**config.mk**
```make
export PLATFORM = asap7
export DESIGN_NAME = alu_operand_loader
export DESIGN_NICKNAME = d
export VERILOG_FILES = /design/src/rtl/alu_pkg.sv /design/src/rtl/mod_counter.sv /design/src/rtl/alu_operand_loader.sv
export SDC_FILE = /design/constraint.sdc
export NUM_CORES = 1
export LEC_CHECK = 0
export ABC_AREA = 1
export BUFFER_PORTS_ARGS = -buffer_cell BUFx4_ASAP7_75t_R
export CAP_MARGIN = 40
export CORE_MARGIN = 2.5
export CORE_UTILIZATION = 45
export CORNER = WC
export CTS_CLUSTER_DIAMETER = 5
export DETAILED_ROUTE_END_ITERATION = 7
export PLACE_DENSITY = 0.69
export SYNTH_ARGS = -nofsm -noshare
export SYNTH_HDL_FRONTEND = slang
export SYNTH_SLANG_ARGS = --single-unit
export TNS_END_PERCENT = 5
```
**constraint.sdc**
```tcl
# times in ps, capacitances in fF
create_clock -name clk -period 740 [get_ports clk]
set_input_delay 74 -clock clk [delete_from_list [all_inputs] [get_ports clk]]
set_output_delay 74 -clock clk [all_outputs]
set_load 1 [all_outputs]
```
**src/rtl/alu_pkg.sv**
```systemverilog
// Shared definitions for the ALU operand loader: state encoding and default operand width.
package alu_pkg;

  localparam int ALU_N = 4;

  localparam logic [1:0] ST_IDLE   = 2'd0;
  localparam logic [1:0] ST_GOT_A  = 2'd1;
  localparam logic [1:0] ST_ISSUE  = 2'd2;
  localparam logic [1:0] ST_RESULT = 2'd3;

  typedef enum logic [1:0] {
    IDLE   = ST_IDLE,
    GOT_A  = ST_GOT_A,
    ISSUE  = ST_ISSUE,
    RESULT = ST_RESULT
  } state_e;

endpackage

```
**src/rtl/mod_counter.sv**
```systemverilog
// Free-running modulo-2^W event counter with async active-low reset; wraps silently.
module mod_counter #(
  parameter int W = 8
) (
  input  logic         clk_i,
  input  logic         rst_ni,
  input  logic         inc_i,
  output logic [W-1:0] count_o
);

  logic [W-1:0] count_q, count_d;

  always_comb begin
    count_d = count_q;
    if (inc_i) count_d = count_q + 1'b1;
  end

  always_ff @(posedge clk_i or negedge rst_ni) begin
    if (!rst_ni) count_q <= '0;
    else         count_q <= count_d;
  end

  assign count_o = count_q;

endmodule

```
**src/rtl/alu_operand_loader.sv**
```systemverilog
// Pairs serial operand words into in0/in1 for a registered ALU, flags the result once the
// ALU has captured it, holds operands until the consumer takes it, and counts accepted pairs.
module alu_operand_loader
  import alu_pkg::*;
#(
  parameter int N     = ALU_N,
  parameter int CNT_W = 8
) (
  input  logic             clk,
  input  logic             rst,
  input  logic             flush,
  input  logic [N-1:0]     s_data,
  input  logic             s_valid,
  output logic             s_ready,
  output logic [N-1:0]     in0,
  output logic [N-1:0]     in1,
  output logic             res_valid,
  input  logic             res_ready,
  output logic [CNT_W-1:0] pair_count
);

  state_e         state_q, state_d;
  logic [N-1:0]   in0_q, in0_d;
  logic [N-1:0]   in1_q, in1_d;
  logic           res_valid_q, res_valid_d;
  logic           xfer;
  logic           pair_done;

  assign s_ready   = (state_q == IDLE) || (state_q == GOT_A);
  assign xfer      = s_valid & s_ready;
  // flush outranks res_ready, so an aborted result is never counted
  assign pair_done = (state_q == RESULT) & res_ready & ~flush;

  always_comb begin
    state_d     = state_q;
    in0_d       = in0_q;
    in1_d       = in1_q;
    res_valid_d = res_valid_q;
    if (flush) begin
      state_d     = IDLE;
      res_valid_d = 1'b0;
    end else begin
      case (state_q)
        IDLE: begin
          if (xfer) begin
            in0_d   = s_data;
            state_d = GOT_A;
          end
        end
        GOT_A: begin
          if (xfer) begin
            in1_d   = s_data;
            state_d = ISSUE;
          end
        end
        // The ALU captures f(in0,in1) at the end of this single cycle
        ISSUE: begin
          state_d     = RESULT;
          res_valid_d = 1'b1;
        end
        RESULT: begin
          if (res_ready) begin
            res_valid_d = 1'b0;
            state_d     = IDLE;
          end
        end
        default: state_d = IDLE;
      endcase
    end
  end

  always_ff @(posedge clk or negedge rst) begin
    if (!rst) begin
      state_q     <= IDLE;
      in0_q       <= '0;
      in1_q       <= '0;
      res_valid_q <= 1'b0;
    end else begin
      state_q     <= state_d;
      in0_q       <= in0_d;
      in1_q       <= in1_d;
      res_valid_q <= res_valid_d;
    end
  end

  assign in0       = in0_q;
  assign in1       = in1_q;
  assign res_valid = res_valid_q;

  mod_counter #(
    .W (CNT_W)
  ) u_pair_cnt (
    .clk_i   (clk),
    .rst_ni  (rst),
    .inc_i   (pair_done),
    .count_o (pair_count)
  );

endmodule

```
-- After elaboration in Yosys (flattened, before gate mapping)
Cells that the tools add are included.
- reduce and logical (&&, ||, !) cells: 7
- eq/ne operators: 6
- bitwise logic cells: 4
- multiplexer cells: 8
- add/sub/neg operators: 1
- operators with widths (kind ; count):
    3-bit inequality test, second input constant ; 3
    3-bit AND reduction ; 3
    8-bit by 1-bit adder with 8-bit output, second input constant ; 1
    2-bit two-way mux ; 4
    2-bit case mux with 4 select lines ; 1
    2-bit == test, second input constant ; 2
    1-bit bitwise AND ; 3
    3-bit nonzero test ; 1
    2-bit by 1-bit == test with 1-bit output, second input constant ; 1
    2-bit logical NOT ; 1
    1-bit two-way mux ; 2
    1-bit case mux with 2 select lines ; 1
    2-bit AND reduction ; 1
    1-bit logical OR ; 1
    1-bit NOT ; 1
- output and inout port bits: 18
- word-level logic and storage cells: 31
- bits of input ports: 9
- register bits: 19

-- Longest topological paths before layout
Gate-level depths: netlist of run 1.
- depth after elaboration: 6
- gate-level depth with buffers: 6
- depth with buffers taken out: 6

-- Hierarchy
From an unflattened synthesis of run 1, not the netlist that was laid out.
- cell total of the unflattened synthesis: 116
- area total of the unflattened synthesis: 16.607 um^2
- by module, submodules not included (module ; instances ; area each (um^2) ; cells an instance ; seq. area each (um^2)):
    alu_operand_loader ; 1 ; 9.958 ; 76 ; 4.170
    mod_counter ; 1 ; 6.648 ; 40 ; 3.033

-- Worst setup path before layout of run 1
No wires, ideal clock.
- path kind: register -> register
- from: register state_q[1]
- to: register in0_q[0] (netlist: in0[0])
- path buffers: 1
- data required time: 701.5 ps
- setup time: 38.5 ps
- clock period less this slack: 310.2 ps
- arrival time: 271.7 ps
- path slack: 429.8 ps
- cell stages (with the launch flop): 7
- cell sequence: DFFASRHQNx1 > INVx2 > NOR2x1 > AND3x1 > BUFx3 > NAND2x1 > OAI21x1
- longest elaborated chain between the ends: 4
- elaborated cells between the ends (all ways): 5
- those cells by class: 1 x eq/ne; 1 x bitwise; 3 x reduce/logical
- RTL lines (what ; line ; RTL):
    from (decl) ; alu_operand_loader.sv:22 ; state_e state_q, state_d;
    from (signal assigned) ; alu_operand_loader.sv:79 ; state_q <= state_d;
    2-bit by 1-bit == test with 1-bit output / 2-bit logical NOT (equally long branches) ; alu_operand_loader.sv:29, alu_operand_loader.sv:43 ;
    1-bit logical OR ; alu_operand_loader.sv:29 ; assign s_ready = (state_q == IDLE) || (state_q == GOT_A);
    1-bit bitwise AND ; alu_operand_loader.sv:30 ; assign xfer = s_valid & s_ready;
    3-bit AND reduction (no line) * ; - ;
    to (signal assigned) ; alu_operand_loader.sv:80 ; in0_q <= in0_d;
    to (decl) ; alu_operand_loader.sv:23 ; logic [N-1:0] in0_q, in0_d;
Mark *: on every way between the ends. The rest lies on a longest branch, timed or not.
A chain may end at the register's enable or synchronous reset.

-- Worst setup path in the final report of run 1
- from: register state_q[1]
- to: register in0_q[3] (netlist: in0[3])
The elaborated chain is that of the path after synthesis.

==> flow_metrics.py, run 1 <==
metrics = {
    "setup_path": {
        "cp.arrival_ps": 388,
        "setup.worst_path.start_class": "flip-flop",
        "worstSetupPathType": "flip-flop to flip-flop",
        "crit_fanout": 8,
        "r2r_setup_slack_ps": 387,
        "end_kind": "flip-flop",
        "cp.required_ps": 775,
    },
    "detailed_routing": {
        "avgRoutedWirePerCell_um": 1.41,
        "ant_nets": 0,
        "drc": 0,
        "wl_m4_um": 33,
        "m2_length_um": 101,
        "vias": 955,
        "drt-initial-drc-count": 5,
        "via_per_inst": 4.90,
        "wl_m3_um": 124,
        "drtPass1Iterations": 2,
        "routed_wl_um": 274,
    },
    "logic_synthesis": {
        "synth_seq_cells": 19,
        "syn_inst": 110,
        "synth_area_per_cell_um2": 0.138,
        "synth-simple-area-share_pct": 26.7,
        "synthArstFlopShare_pct": 100,
        "ys_warn_count": 1,
        "netlist_area_um2": 15.2,
        "synth_xor_area_share_pct": 3.26,
        "synth_comb_area_leader": "simple AND/OR/NAND/NOR gates",
        "seq_area_frac_synth_pct": 47.4,
        "synth-adder-area-share_pct": 0,
        "synthDistinctLibCells": 21,
        "synthFlopType": "DFFASRHQNx1",
        "synth_compound_area_share_pct": 12.7,
    },
    "clock_network": {
        "cts_made_buffers": 3,
        "cts_root_buffer": "BUFx2",
        "ctsHoldBuffers": 0,
        "clk_pin_slew_worst_paths_ps": 50,
        "htreeDepth": 1,
        "clk_path_buf_depth": 2,
        "post_cts_resized": 0,
        "cts_sinks": 19,
        "cts_tree": "done",
        "clock_latency_ps": 66,
        "postCtsSetupRepairBufs": 0,
    },
    "timing": {
        "setup_viol": 0,
        "maxSlewViolCount": 0,
        "setup_tns_ps": 0,
        "max_clock_freq_ghz": 2.83,
        "period_share_pct": 47.7,
        "rsz0062_at_grt": "no",
        "clock_skew_ps": 6.06,
        "maxSlewHeadroom_pct": 58.8,
        "period_needed_ps": 353,
        "worst_pin_slew_ps": 132,
        "finalHoldViolCount": 0,
    },
    "outcome": {
        "outcome": "completed",
    },
    "finish": {
        "final_common_cell": "BUFx4",
        "drive_above_1_share_pct": 30.3,
        "fill_cells": 176,
        "most-common-layout-cells": "BUFx4 (26), INVx1 (20), DFFASRHQNx1 (19), TIEHIx1 (19), NAND2x1 (14)",
        "antennaDiodeCount": 0,
        "area_growth_pct": 30.1,
        "fin_nets": 165,
        "utilization_pct": 64.0,
    },
    "power": {
        "p_leak_nw": 195,
        "powerDensity_nw_per_um2": 5020,
        "power.ir.vdd_worst_uv": 2320,
        "p_total_uw": 99.4,
    },
    "global_routing": {
        "grt_max_degree": 20,
        "overflow": 0,
        "grt_pass1_vias": 961,
        "track_usage_pct": 3.10,
        "grt_pass1_wl_um": 458,
    },
    "floorplan": {
        "rows": 20,
        "die_x_um": 10.8,
        "initial_utilization_pct": 49.2,
        "die_area_um2": 117,
        "core_um2": 30.9,
        "ios": 27,
        "die_h_um": 10.8,
    },
    "place": {
        "gp_congestion": 0.486,
        "dpl.hpwl_um": 230,
        "portBuffers": 26,
    },
    "hold_path": {
        "hold_class": "input port to async pin",
    },
    "flow_run": {
        "max_cap_violations": 0,
    },
}
==> state kept, by name, indices dropped and copies added, names as in the netlist <==
register / count
in0: 4
in1: 4
res_valid: 1
state_q: 2
u_pair_cnt.count_o: 8
==> power by group <==
group | total (mW) | switching (mW) | internal [mW]
clock network | 0.0113 | 0.00700 | 0.00429
logic | 0.0443 | 0.0200 | 0.0242
registers | 0.0437 | 0.00909 | 0.0346
total | 0.0994 | 0.0361 | 0.0630
==> per-stage QoR <==
step	instance area, um^2	hold slack, ps	setup slack [ps]	instances
6_report	19.8	7.54	387	195
5_1_grt	19.8	3.73	368	195
4_1_cts	19.8	6.36	384	195
3_5_place_dp	19.5	82.3	394	191
3_3_place_gp	19.5	81.2	401	191
2_1_floorplan	16.0	45.8	430	128
==> area by class of cell <==
cell class	instances	area (um^2)	share of cell area (%)
multi-input cells	62	6.47	32.7
tie cells	19	0.831	4.20
clock buffers	4	0.292	1.47
inverters	25	1.17	5.90
well taps	40	1.17	5.90
repair buffers	26	2.65	13.4
flip-flops and latches	19	7.20	36.4
==> cell families after synthesis <==
kind of cell              count (synthesis)
AOI/OAI and AO/OA                        17
xor gates and xnor gates                  3
buffers and inverters                    28
DFF                                      19
other                                     1
and+or+nand+nor                          42
==> path summary, 6_finish.rpt <==
path | start | endpoint | cells past startpoint
max | state_q[1] | in0[3] | 5
min | rst | u_pair_cnt.count_o[5] | 1
max reg2reg | state_q[1] | in0[3] | 5
min reg2reg | in0[3] | in0[3] | 1
max in group asynchronous | rst | state_q[0] | 1
min in group clk | s_data[1] | in1[1] | 3
==> layer usage <==
layer	up-vias	global-route usage, %	share of wire, %
M1	396	-	-
M2	498	5.98	37
M3	45	5.88	45
M4	16	2.02	12
M5	0	1.37	5.1
M6	0	0	0
M7	-	0	0
==> critical path, stage by stage, from the launching register on <==
cell and delay [ps]:
DFFASRHQNx1 127, INVx2 25, NOR2x1 25, AND3x1 92, NAND2x1 33, OAI21x1 17
==> synth_stat cells (2+ instances only) <==
library cell / n / area, um^2
AND2x2: 4 / 0.350
AND3x1: 6 / 0.525
AO21x1: 2 / 0.175
AOI21x1: 3 / 0.350
BUFx3: 2 / 0.175
DFFASRHQNx1: 19 / 7.20
INVx1: 20 / 0.875
INVx2: 5 / 0.292
NAND2x1: 14 / 1.22
NOR2x1: 11 / 0.962
NOR2x2: 3 / 0.437
NOR3x1: 2 / 0.321
OA21x2: 2 / 0.204
OAI21x1: 9 / 1.05
XOR2x2: 2 / 0.321
Power figures use the tool's default switching activity.
==> run 2, diff against run 1 <==
- clock period: 740 -> 345 ps (I/O delays scaled with it)
==> run 2 against run 1 <==
  * Critical path depth rose by 1
  * Clock-buffer cell count did not move
  * Maximum frequency rose by 8.6%
  * Combinational power rose by 130%
  * Routed wire length rose by 2.2%
  * Worst setup slack got worse by 370 ps
  * Power rose by 120%
  * Non-clock buffer count rose by 4
  * Final area rose by 1.5%
  * Largest power group unchanged
==> flow_metrics.py, run 2 (synthesized netlist as in run 1, its figures left out) <==
metrics = {
    "global_routing": {
        "grt_max_degree": 20,
        "overflow": 0,
        "grt_pass1_vias": 976,
        "grt_pass1_wl_um": 471,
        "track_usage_pct": 3.20,
    },
    "detailed_routing": {
        "ant_nets": 0,
        "via_per_inst": 5.20,
        "wl_m3_um": 125,
        "drc": 0,
        "wl_m4_um": 34,
        "m2_length_um": 101,
        "avgRoutedWirePerCell_um": 1.41,
        "vias": 1034,
        "drt-initial-drc-count": 21,
        "routed_wl_um": 280,
        "drtPass1Iterations": 2,
    },
    "setup_path": {
        "slowest_delay_ps": 102,
        "crit_top_cell": "NOR2x2",
        "end_kind": "flip-flop",
        "cp.required_ps": 392,
        "setup.worst_path.start_class": "flip-flop",
        "cp.arrival_ps": 372,
        "crit_fanout": 5,
        "worstSetupPathType": "flip-flop to flip-flop",
        "r2r_setup_slack_ps": 20,
        "rr_endpoint": "u_pair_cnt.count_o[3]",
        "critical_path.cell_chain": "BUFx2, NOR2x2, NAND2x2, NOR2x2, INVx2, OA21x2",
        "r2r_start": "state_q[1]",
        "worst_r2r_path_depth": 6,
        "cp_slowest_cell": "DFFASRHQNx1",
    },
    "clock_network": {
        "clock_latency_ps": 67,
        "htreeDepth": 1,
        "post_cts_resized": 0,
        "cts_sinks": 19,
        "clk_pin_slew_worst_paths_ps": 51,
        "postCtsSetupRepairBufs": 0,
        "cts_made_buffers": 3,
        "cts_tree": "done",
        "clk_path_buf_depth": 2,
        "cts_root_buffer": "BUFx2",
        "ctsHoldBuffers": 2,
    },
    "floorplan": {
        "rows": 20,
        "die_area_um2": 117,
        "core_um2": 30.9,
        "ios": 27,
        "initial_utilization_pct": 49.2,
        "die_x_um": 10.8,
        "die_h_um": 10.8,
    },
    "finish": {
        "drive_above_1_share_pct": 32.1,
        "fin_nets": 169,
        "fill_cells": 182,
        "fin_cells": 199,
        "final_common_cell": "BUFx4",
        "antennaDiodeCount": 0,
        "largest_register_ffs": 8,
        "final_design_area_no_fill_um2": 20.1,
        "area_growth_pct": 32.0,
        "most-common-layout-cells": "BUFx4 (26), INVx1 (20), DFFASRHQNx1 (19), TIEHIx1 (19), NAND2x1 (14)",
    },
    "outcome": {
        "outcome": "completed",
    },
    "timing": {
        "worst_pin_slew_ps": 130,
        "maxSlewHeadroom_pct": 59.5,
        "period_needed_ps": 325,
        "finalHoldViolCount": 0,
        "setup_viol": 0,
        "rsz0062_at_grt": "no",
        "setup_tns_ps": 0,
        "max_clock_freq_ghz": 3.08,
        "timing.final.ws_setup_ps": 19.9,
        "period_share_pct": 94.2,
        "clock_skew_ps": 5.67,
        "maxSlewViolCount": 0,
    },
    "hold_path": {
        "hold_path_depth": 3,
        "min_from": "s_data[1]",
        "min_to": "in1[1]",
        "hold_class": "input port to flip-flop",
    },
    "place": {
        "portBuffers": 26,
        "dpl.hpwl_um": 238,
        "pre_cts_ws_ps": 23.6,
        "dpl_cell_area_um2": 19.6,
        "gp_congestion": 0.468,
        "placedCellCount": 193,
    },
    "power": {
        "p_leak_nw": 199,
        "powerDensity_nw_per_um2": 10800,
        "p_total_uw": 217,
        "power.ir.vdd_worst_uv": 4890,
    },
    "flow_run": {
        "max_cap_violations": 0,
    },
}
run 2: cell count changes in the layout (fill, tap and decap cells not counted), sizes merged:
| cell | previous run | this run |
|---|---|---|
| BUF | 30 | 34 |
run 2: worst max-delay path by stage:
stage / startpoint / to / slack, ps / depth (start not counted)
after floorplan: state_q[1] / in0[0] / 35 / 6
after global placement: state_q[1] / u_pair_cnt.count_o[3] / 32 / 6
after detailed placement: state_q[1] / u_pair_cnt.count_o[3] / 24 / 6
after CTS: state_q[1] / u_pair_cnt.count_o[3] / 19 / 6
after global routing: state_q[1] / u_pair_cnt.count_o[3] / 6 / 6
final: state_q[1] / u_pair_cnt.count_o[3] / 20 / 6
run 2: power by group:
group          switching, mW  total, mW  internal [mW]
combinational         0.0471      0.101         0.0539
sequential            0.0166     0.0908         0.0742
clock                 0.0154     0.0246        0.00920
run 2: per-stage QoR:
stage | utilization, % | hold slack [ps]
6_report | 65.0 | 3.65
5_1_grt | 65.0 | 0.0203
4_1_cts | 65.0 | 3.55
3_5_place_dp | 63.5 | 52.5
3_3_place_gp | 63.5 | 51.7
2_1_floorplan | - | 6.25
run 2: area by class of cell:
type / count / area (um^2) / share of cell area [%]
flip-flops and latches: 19 / 7.20 / 35.9
inverters: 25 / 1.17 / 5.81
clock buffers: 4 / 0.292 / 1.45
tie cells: 19 / 0.831 / 4.14
repair buffers: 30 / 2.95 / 14.7
multi-input cells: 62 / 6.47 / 32.2
well taps: 40 / 1.17 / 5.81
run 2: layer usage:
layer	share of wire [%]	global-route usage, %	up-vias
M7	0	0	-
M2	36	6.57	560
M4	12	2.05	19
M5	6.8	1.52	0
M6	0	0	0
M3	45	5.67	50
M1	-	-	405
run 2: critical path: cells and delay by family, from the launching register on:
kind            cells  cell delay, ps
buf+inv             2              62
simple gates        3             109
compound gates      1              31
flops               1             102
==> run 3, diff against run 2 <==
- ABC_AREA: 1 -> not set
- PLACE_DENSITY: 0.69 -> 0.71
==> run 3 against run 2 <==
  * Combinational power decreased by 36%
  * Sequential power down 25%
  * Power shrank 28%
  * Die area shrank 7.4%
  * Core utilization is 2.4 points higher
  * Worst hold slack got worse by 0.86 ps
  * Clock power down 2%
  * Non-clock buffer count rose by 6
  * Register-to-register slack worse by 5 ps
  * Critical path type unchanged
  * Largest cell class unchanged
  * Largest power group is now registers
==> flow_metrics.py, run 3 <==
metrics = {
    "outcome": {
        "outcome": "completed",
    },
    "power": {
        "p_leak_nw": 173,
        "powerDensity_nw_per_um2": 8490,
        "power.ir.vdd_worst_uv": 4830,
    },
    "logic_synthesis": {
        "synth_common_cells": "INVx1 (21), DFFASRHQNx1 (19), AO21x1 (10)",
        "ys_warn_count": 1,
        "synthDistinctLibCells": 21,
        "syn_inst": 89,
        "yosysTopAreaCell": "DFFASRHQNx1",
        "synthFlopType": "DFFASRHQNx1",
        "yosysMostFrequentCell": "INVx1",
        "seq_area_frac_synth_pct": 54.7,
        "synth_top_area_share_pct": 54.7,
        "netlist_area_um2": 13.2,
        "synth_area_per_cell_um2": 0.148,
        "synth_area_leaders": "DFFASRHQNx1 (55%), INVx1 (7.0%), AO21x1 (6.6%)",
        "synth_seq_cells": 19,
        "synthArstFlopShare_pct": 100,
    },
    "floorplan": {
        "initial_utilization_pct": 48.0,
        "core_um2": 27.4,
        "rows": 19,
        "ios": 27,
        "die_h_um": 10.4,
        "die_x_um": 10.4,
        "die_area_um2": 108,
    },
    "detailed_routing": {
        "m2_length_um": 83,
        "wl_m4_um": 28,
        "vias": 930,
        "wl_m3_um": 124,
        "via_per_inst": 5.11,
        "drtPass1Iterations": 2,
        "drc": 0,
        "avgRoutedWirePerCell_um": 1.43,
        "ant_nets": 0,
        "drt-initial-drc-count": 20,
        "routed_wl_um": 260,
    },
    "flow_run": {
        "max_cap_violations": 0,
    },
    "place": {
        "dpl_cell_area_um2": 17.9,
        "portBuffers": 26,
        "dpl.hpwl_um": 218,
        "gp_congestion": 0.470,
        "placedCellCount": 174,
    },
    "hold_path": {
        "hold_class": "input port to flip-flop",
        "hold_path_depth": 3,
    },
    "setup_path": {
        "setup.worst_path.start_class": "flip-flop",
        "cp.arrival_ps": 375,
        "crit_start": "state_q[1]",
        "critPathBufInv": 0,
        "rr_endpoint": "u_pair_cnt.count_o[5]",
        "slowest_delay_ps": 101,
        "worstSetupPathType": "flip-flop to flip-flop",
        "crit_fanout": 6,
        "worst_r2r_path_depth": 3,
        "r2r_setup_slack_ps": 15,
        "end_kind": "flip-flop",
        "cp.required_ps": 390,
        "cp_slowest_cell": "OR5x1",
        "cp.depth": 3,
        "cp_top_family": "simple AND/OR/NAND/NOR gates",
        "critical_path.cell_chain": "OR5x1, OR3x1, XNOR2x2",
        "r2r_start": "state_q[1]",
        "crit_end": "u_pair_cnt.count_o[5]",
    },
    "timing": {
        "maxSlewViolCount": 0,
        "whs_ps": 2.79,
        "period_share_pct": 95.6,
        "setup_viol": 0,
        "maxSlewHeadroom_pct": 60.6,
        "max_clock_freq_ghz": 3.03,
        "finalHoldViolCount": 0,
        "worst_pin_slew_ps": 126,
        "clock_skew_ps": 5.09,
        "period_needed_ps": 330,
        "rsz0062_at_grt": "no",
    },
    "global_routing": {
        "overflow": 0,
        "grt_max_degree": 20,
        "grt_pass1_wl_um": 422,
        "grt_pass1_vias": 909,
        "track_usage_pct": 3.02,
    },
    "clock_network": {
        "clock_latency_ps": 66,
        "clk_path_buf_depth": 2,
        "htreeDepth": 1,
        "cts_root_buffer": "BUFx2",
        "cts_sinks": 19,
        "clk_pin_slew_worst_paths_ps": 48,
        "cts_tree": "done",
        "cts_made_buffers": 3,
    },
    "finish": {
        "drive_above_1_share_pct": 36.8,
        "antennaDiodeCount": 0,
        "final_common_cell": "BUFx4",
        "fin_cells": 182,
        "fin_nets": 154,
        "utilization_pct": 67.3,
        "area_growth_pct": 40.2,
        "final_design_area_no_fill_um2": 18.5,
        "most-common-layout-cells": "BUFx4 (26), INVx1 (21), DFFASRHQNx1 (19), TIEHIx1 (19), BUFx2 (14)",
        "largest_register_ffs": 8,
    },
}
run 3: cell count changes after synthesis, sizes merged, moves of 4 or more:
cell | before | now
NAND2 | 15 | 1
AND3 | 6 | 2
OAI21 | 9 | 2
NOR2 | 14 | 9
AO21 | 2 | 10
XNOR2 | 0 | 6
run 3: cell families (layout without fill, tap and decap cells):
family / after synthesis / in the layout / share of synthesized area (%)
buffers and inverters: 25 / 62 / 9.63
and+or+nand+nor: 23 / 23 / 16.2
DFF: 19 / 19 / 54.7
AOI/OAI and AO/OA: 14 / 14 / 10.4
xor gates and xnor gates: 7 / 7 / 8.75
other: 1 / 19 / 0.332
run 3: cell type report:
type                            instances  area (um^2)
Multi-Input combinational cell         44         4.67
Sequential cell                        19         7.20
Fill cell                             154         8.97
Tap cell                               38         1.11
Timing Repair Buffer                   36         3.38
Inverter                               22        0.977
Clock buffer                            4        0.292
Tie cell                               19        0.831
run 3: per-stage QoR:
stage          total power [mW]  setup WS, ps  setup TNS (ps)
2_1_floorplan             0.102         -21.8           -83.3
3_3_place_gp              0.134          22.9               0
3_5_place_dp              0.135          16.9               0
4_1_cts                   0.158          13.0               0
5_1_grt                   0.163          8.15               0
6_report                  0.157          15.2               0
run 3: where the power goes:
part | internal, mW | switching [mW] | leakage [nW]
clock network | 0.00920 | 0.0149 | 3.77
logic | 0.0395 | 0.0250 | 125
registers | 0.0600 | 0.00782 | 44.3
total | 0.109 | 0.0477 | 173
run 3: layer usage:
metal  global-route usage, %  share of wire (%)  up-vias
M1                         -                  -      364
M5                      2.44                9.2        0
M3                      5.88                 48       50
M6                         0                  0        0
M7                         0                  0        -
M4                      1.50                 11       19
M2                      5.09                 32      497
run 3: how the worst min path moves through the flow:
stage / from / to / slack, ps
2_1_floorplan: rst / in0[0] / 6
3_3_place_gp: rst / in1[2] / 51
3_5_place_dp: rst / in0[2] / 52
4_1_cts: s_data[1] / in0[1] / 2
5_1_grt: flush / state_q[0] / 0.1
6_report: flush / state_q[0] / 3
run 3: repair_timing:
item / in CTS / in global routing
endpoints found under the setup margin: 0 / 4
resized for setup: 0 / 1
hold endpoints to repair: 19 / 2
hold buffers: 2 / 2
setup buffers: 0 / 0
run 3: worst register-to-register path, stage delays in order, from the launching register on:
cell and delay, ps:
DFFASRHQNx1 101, OR5x1 101, OR3x1 61, XNOR2x2 46
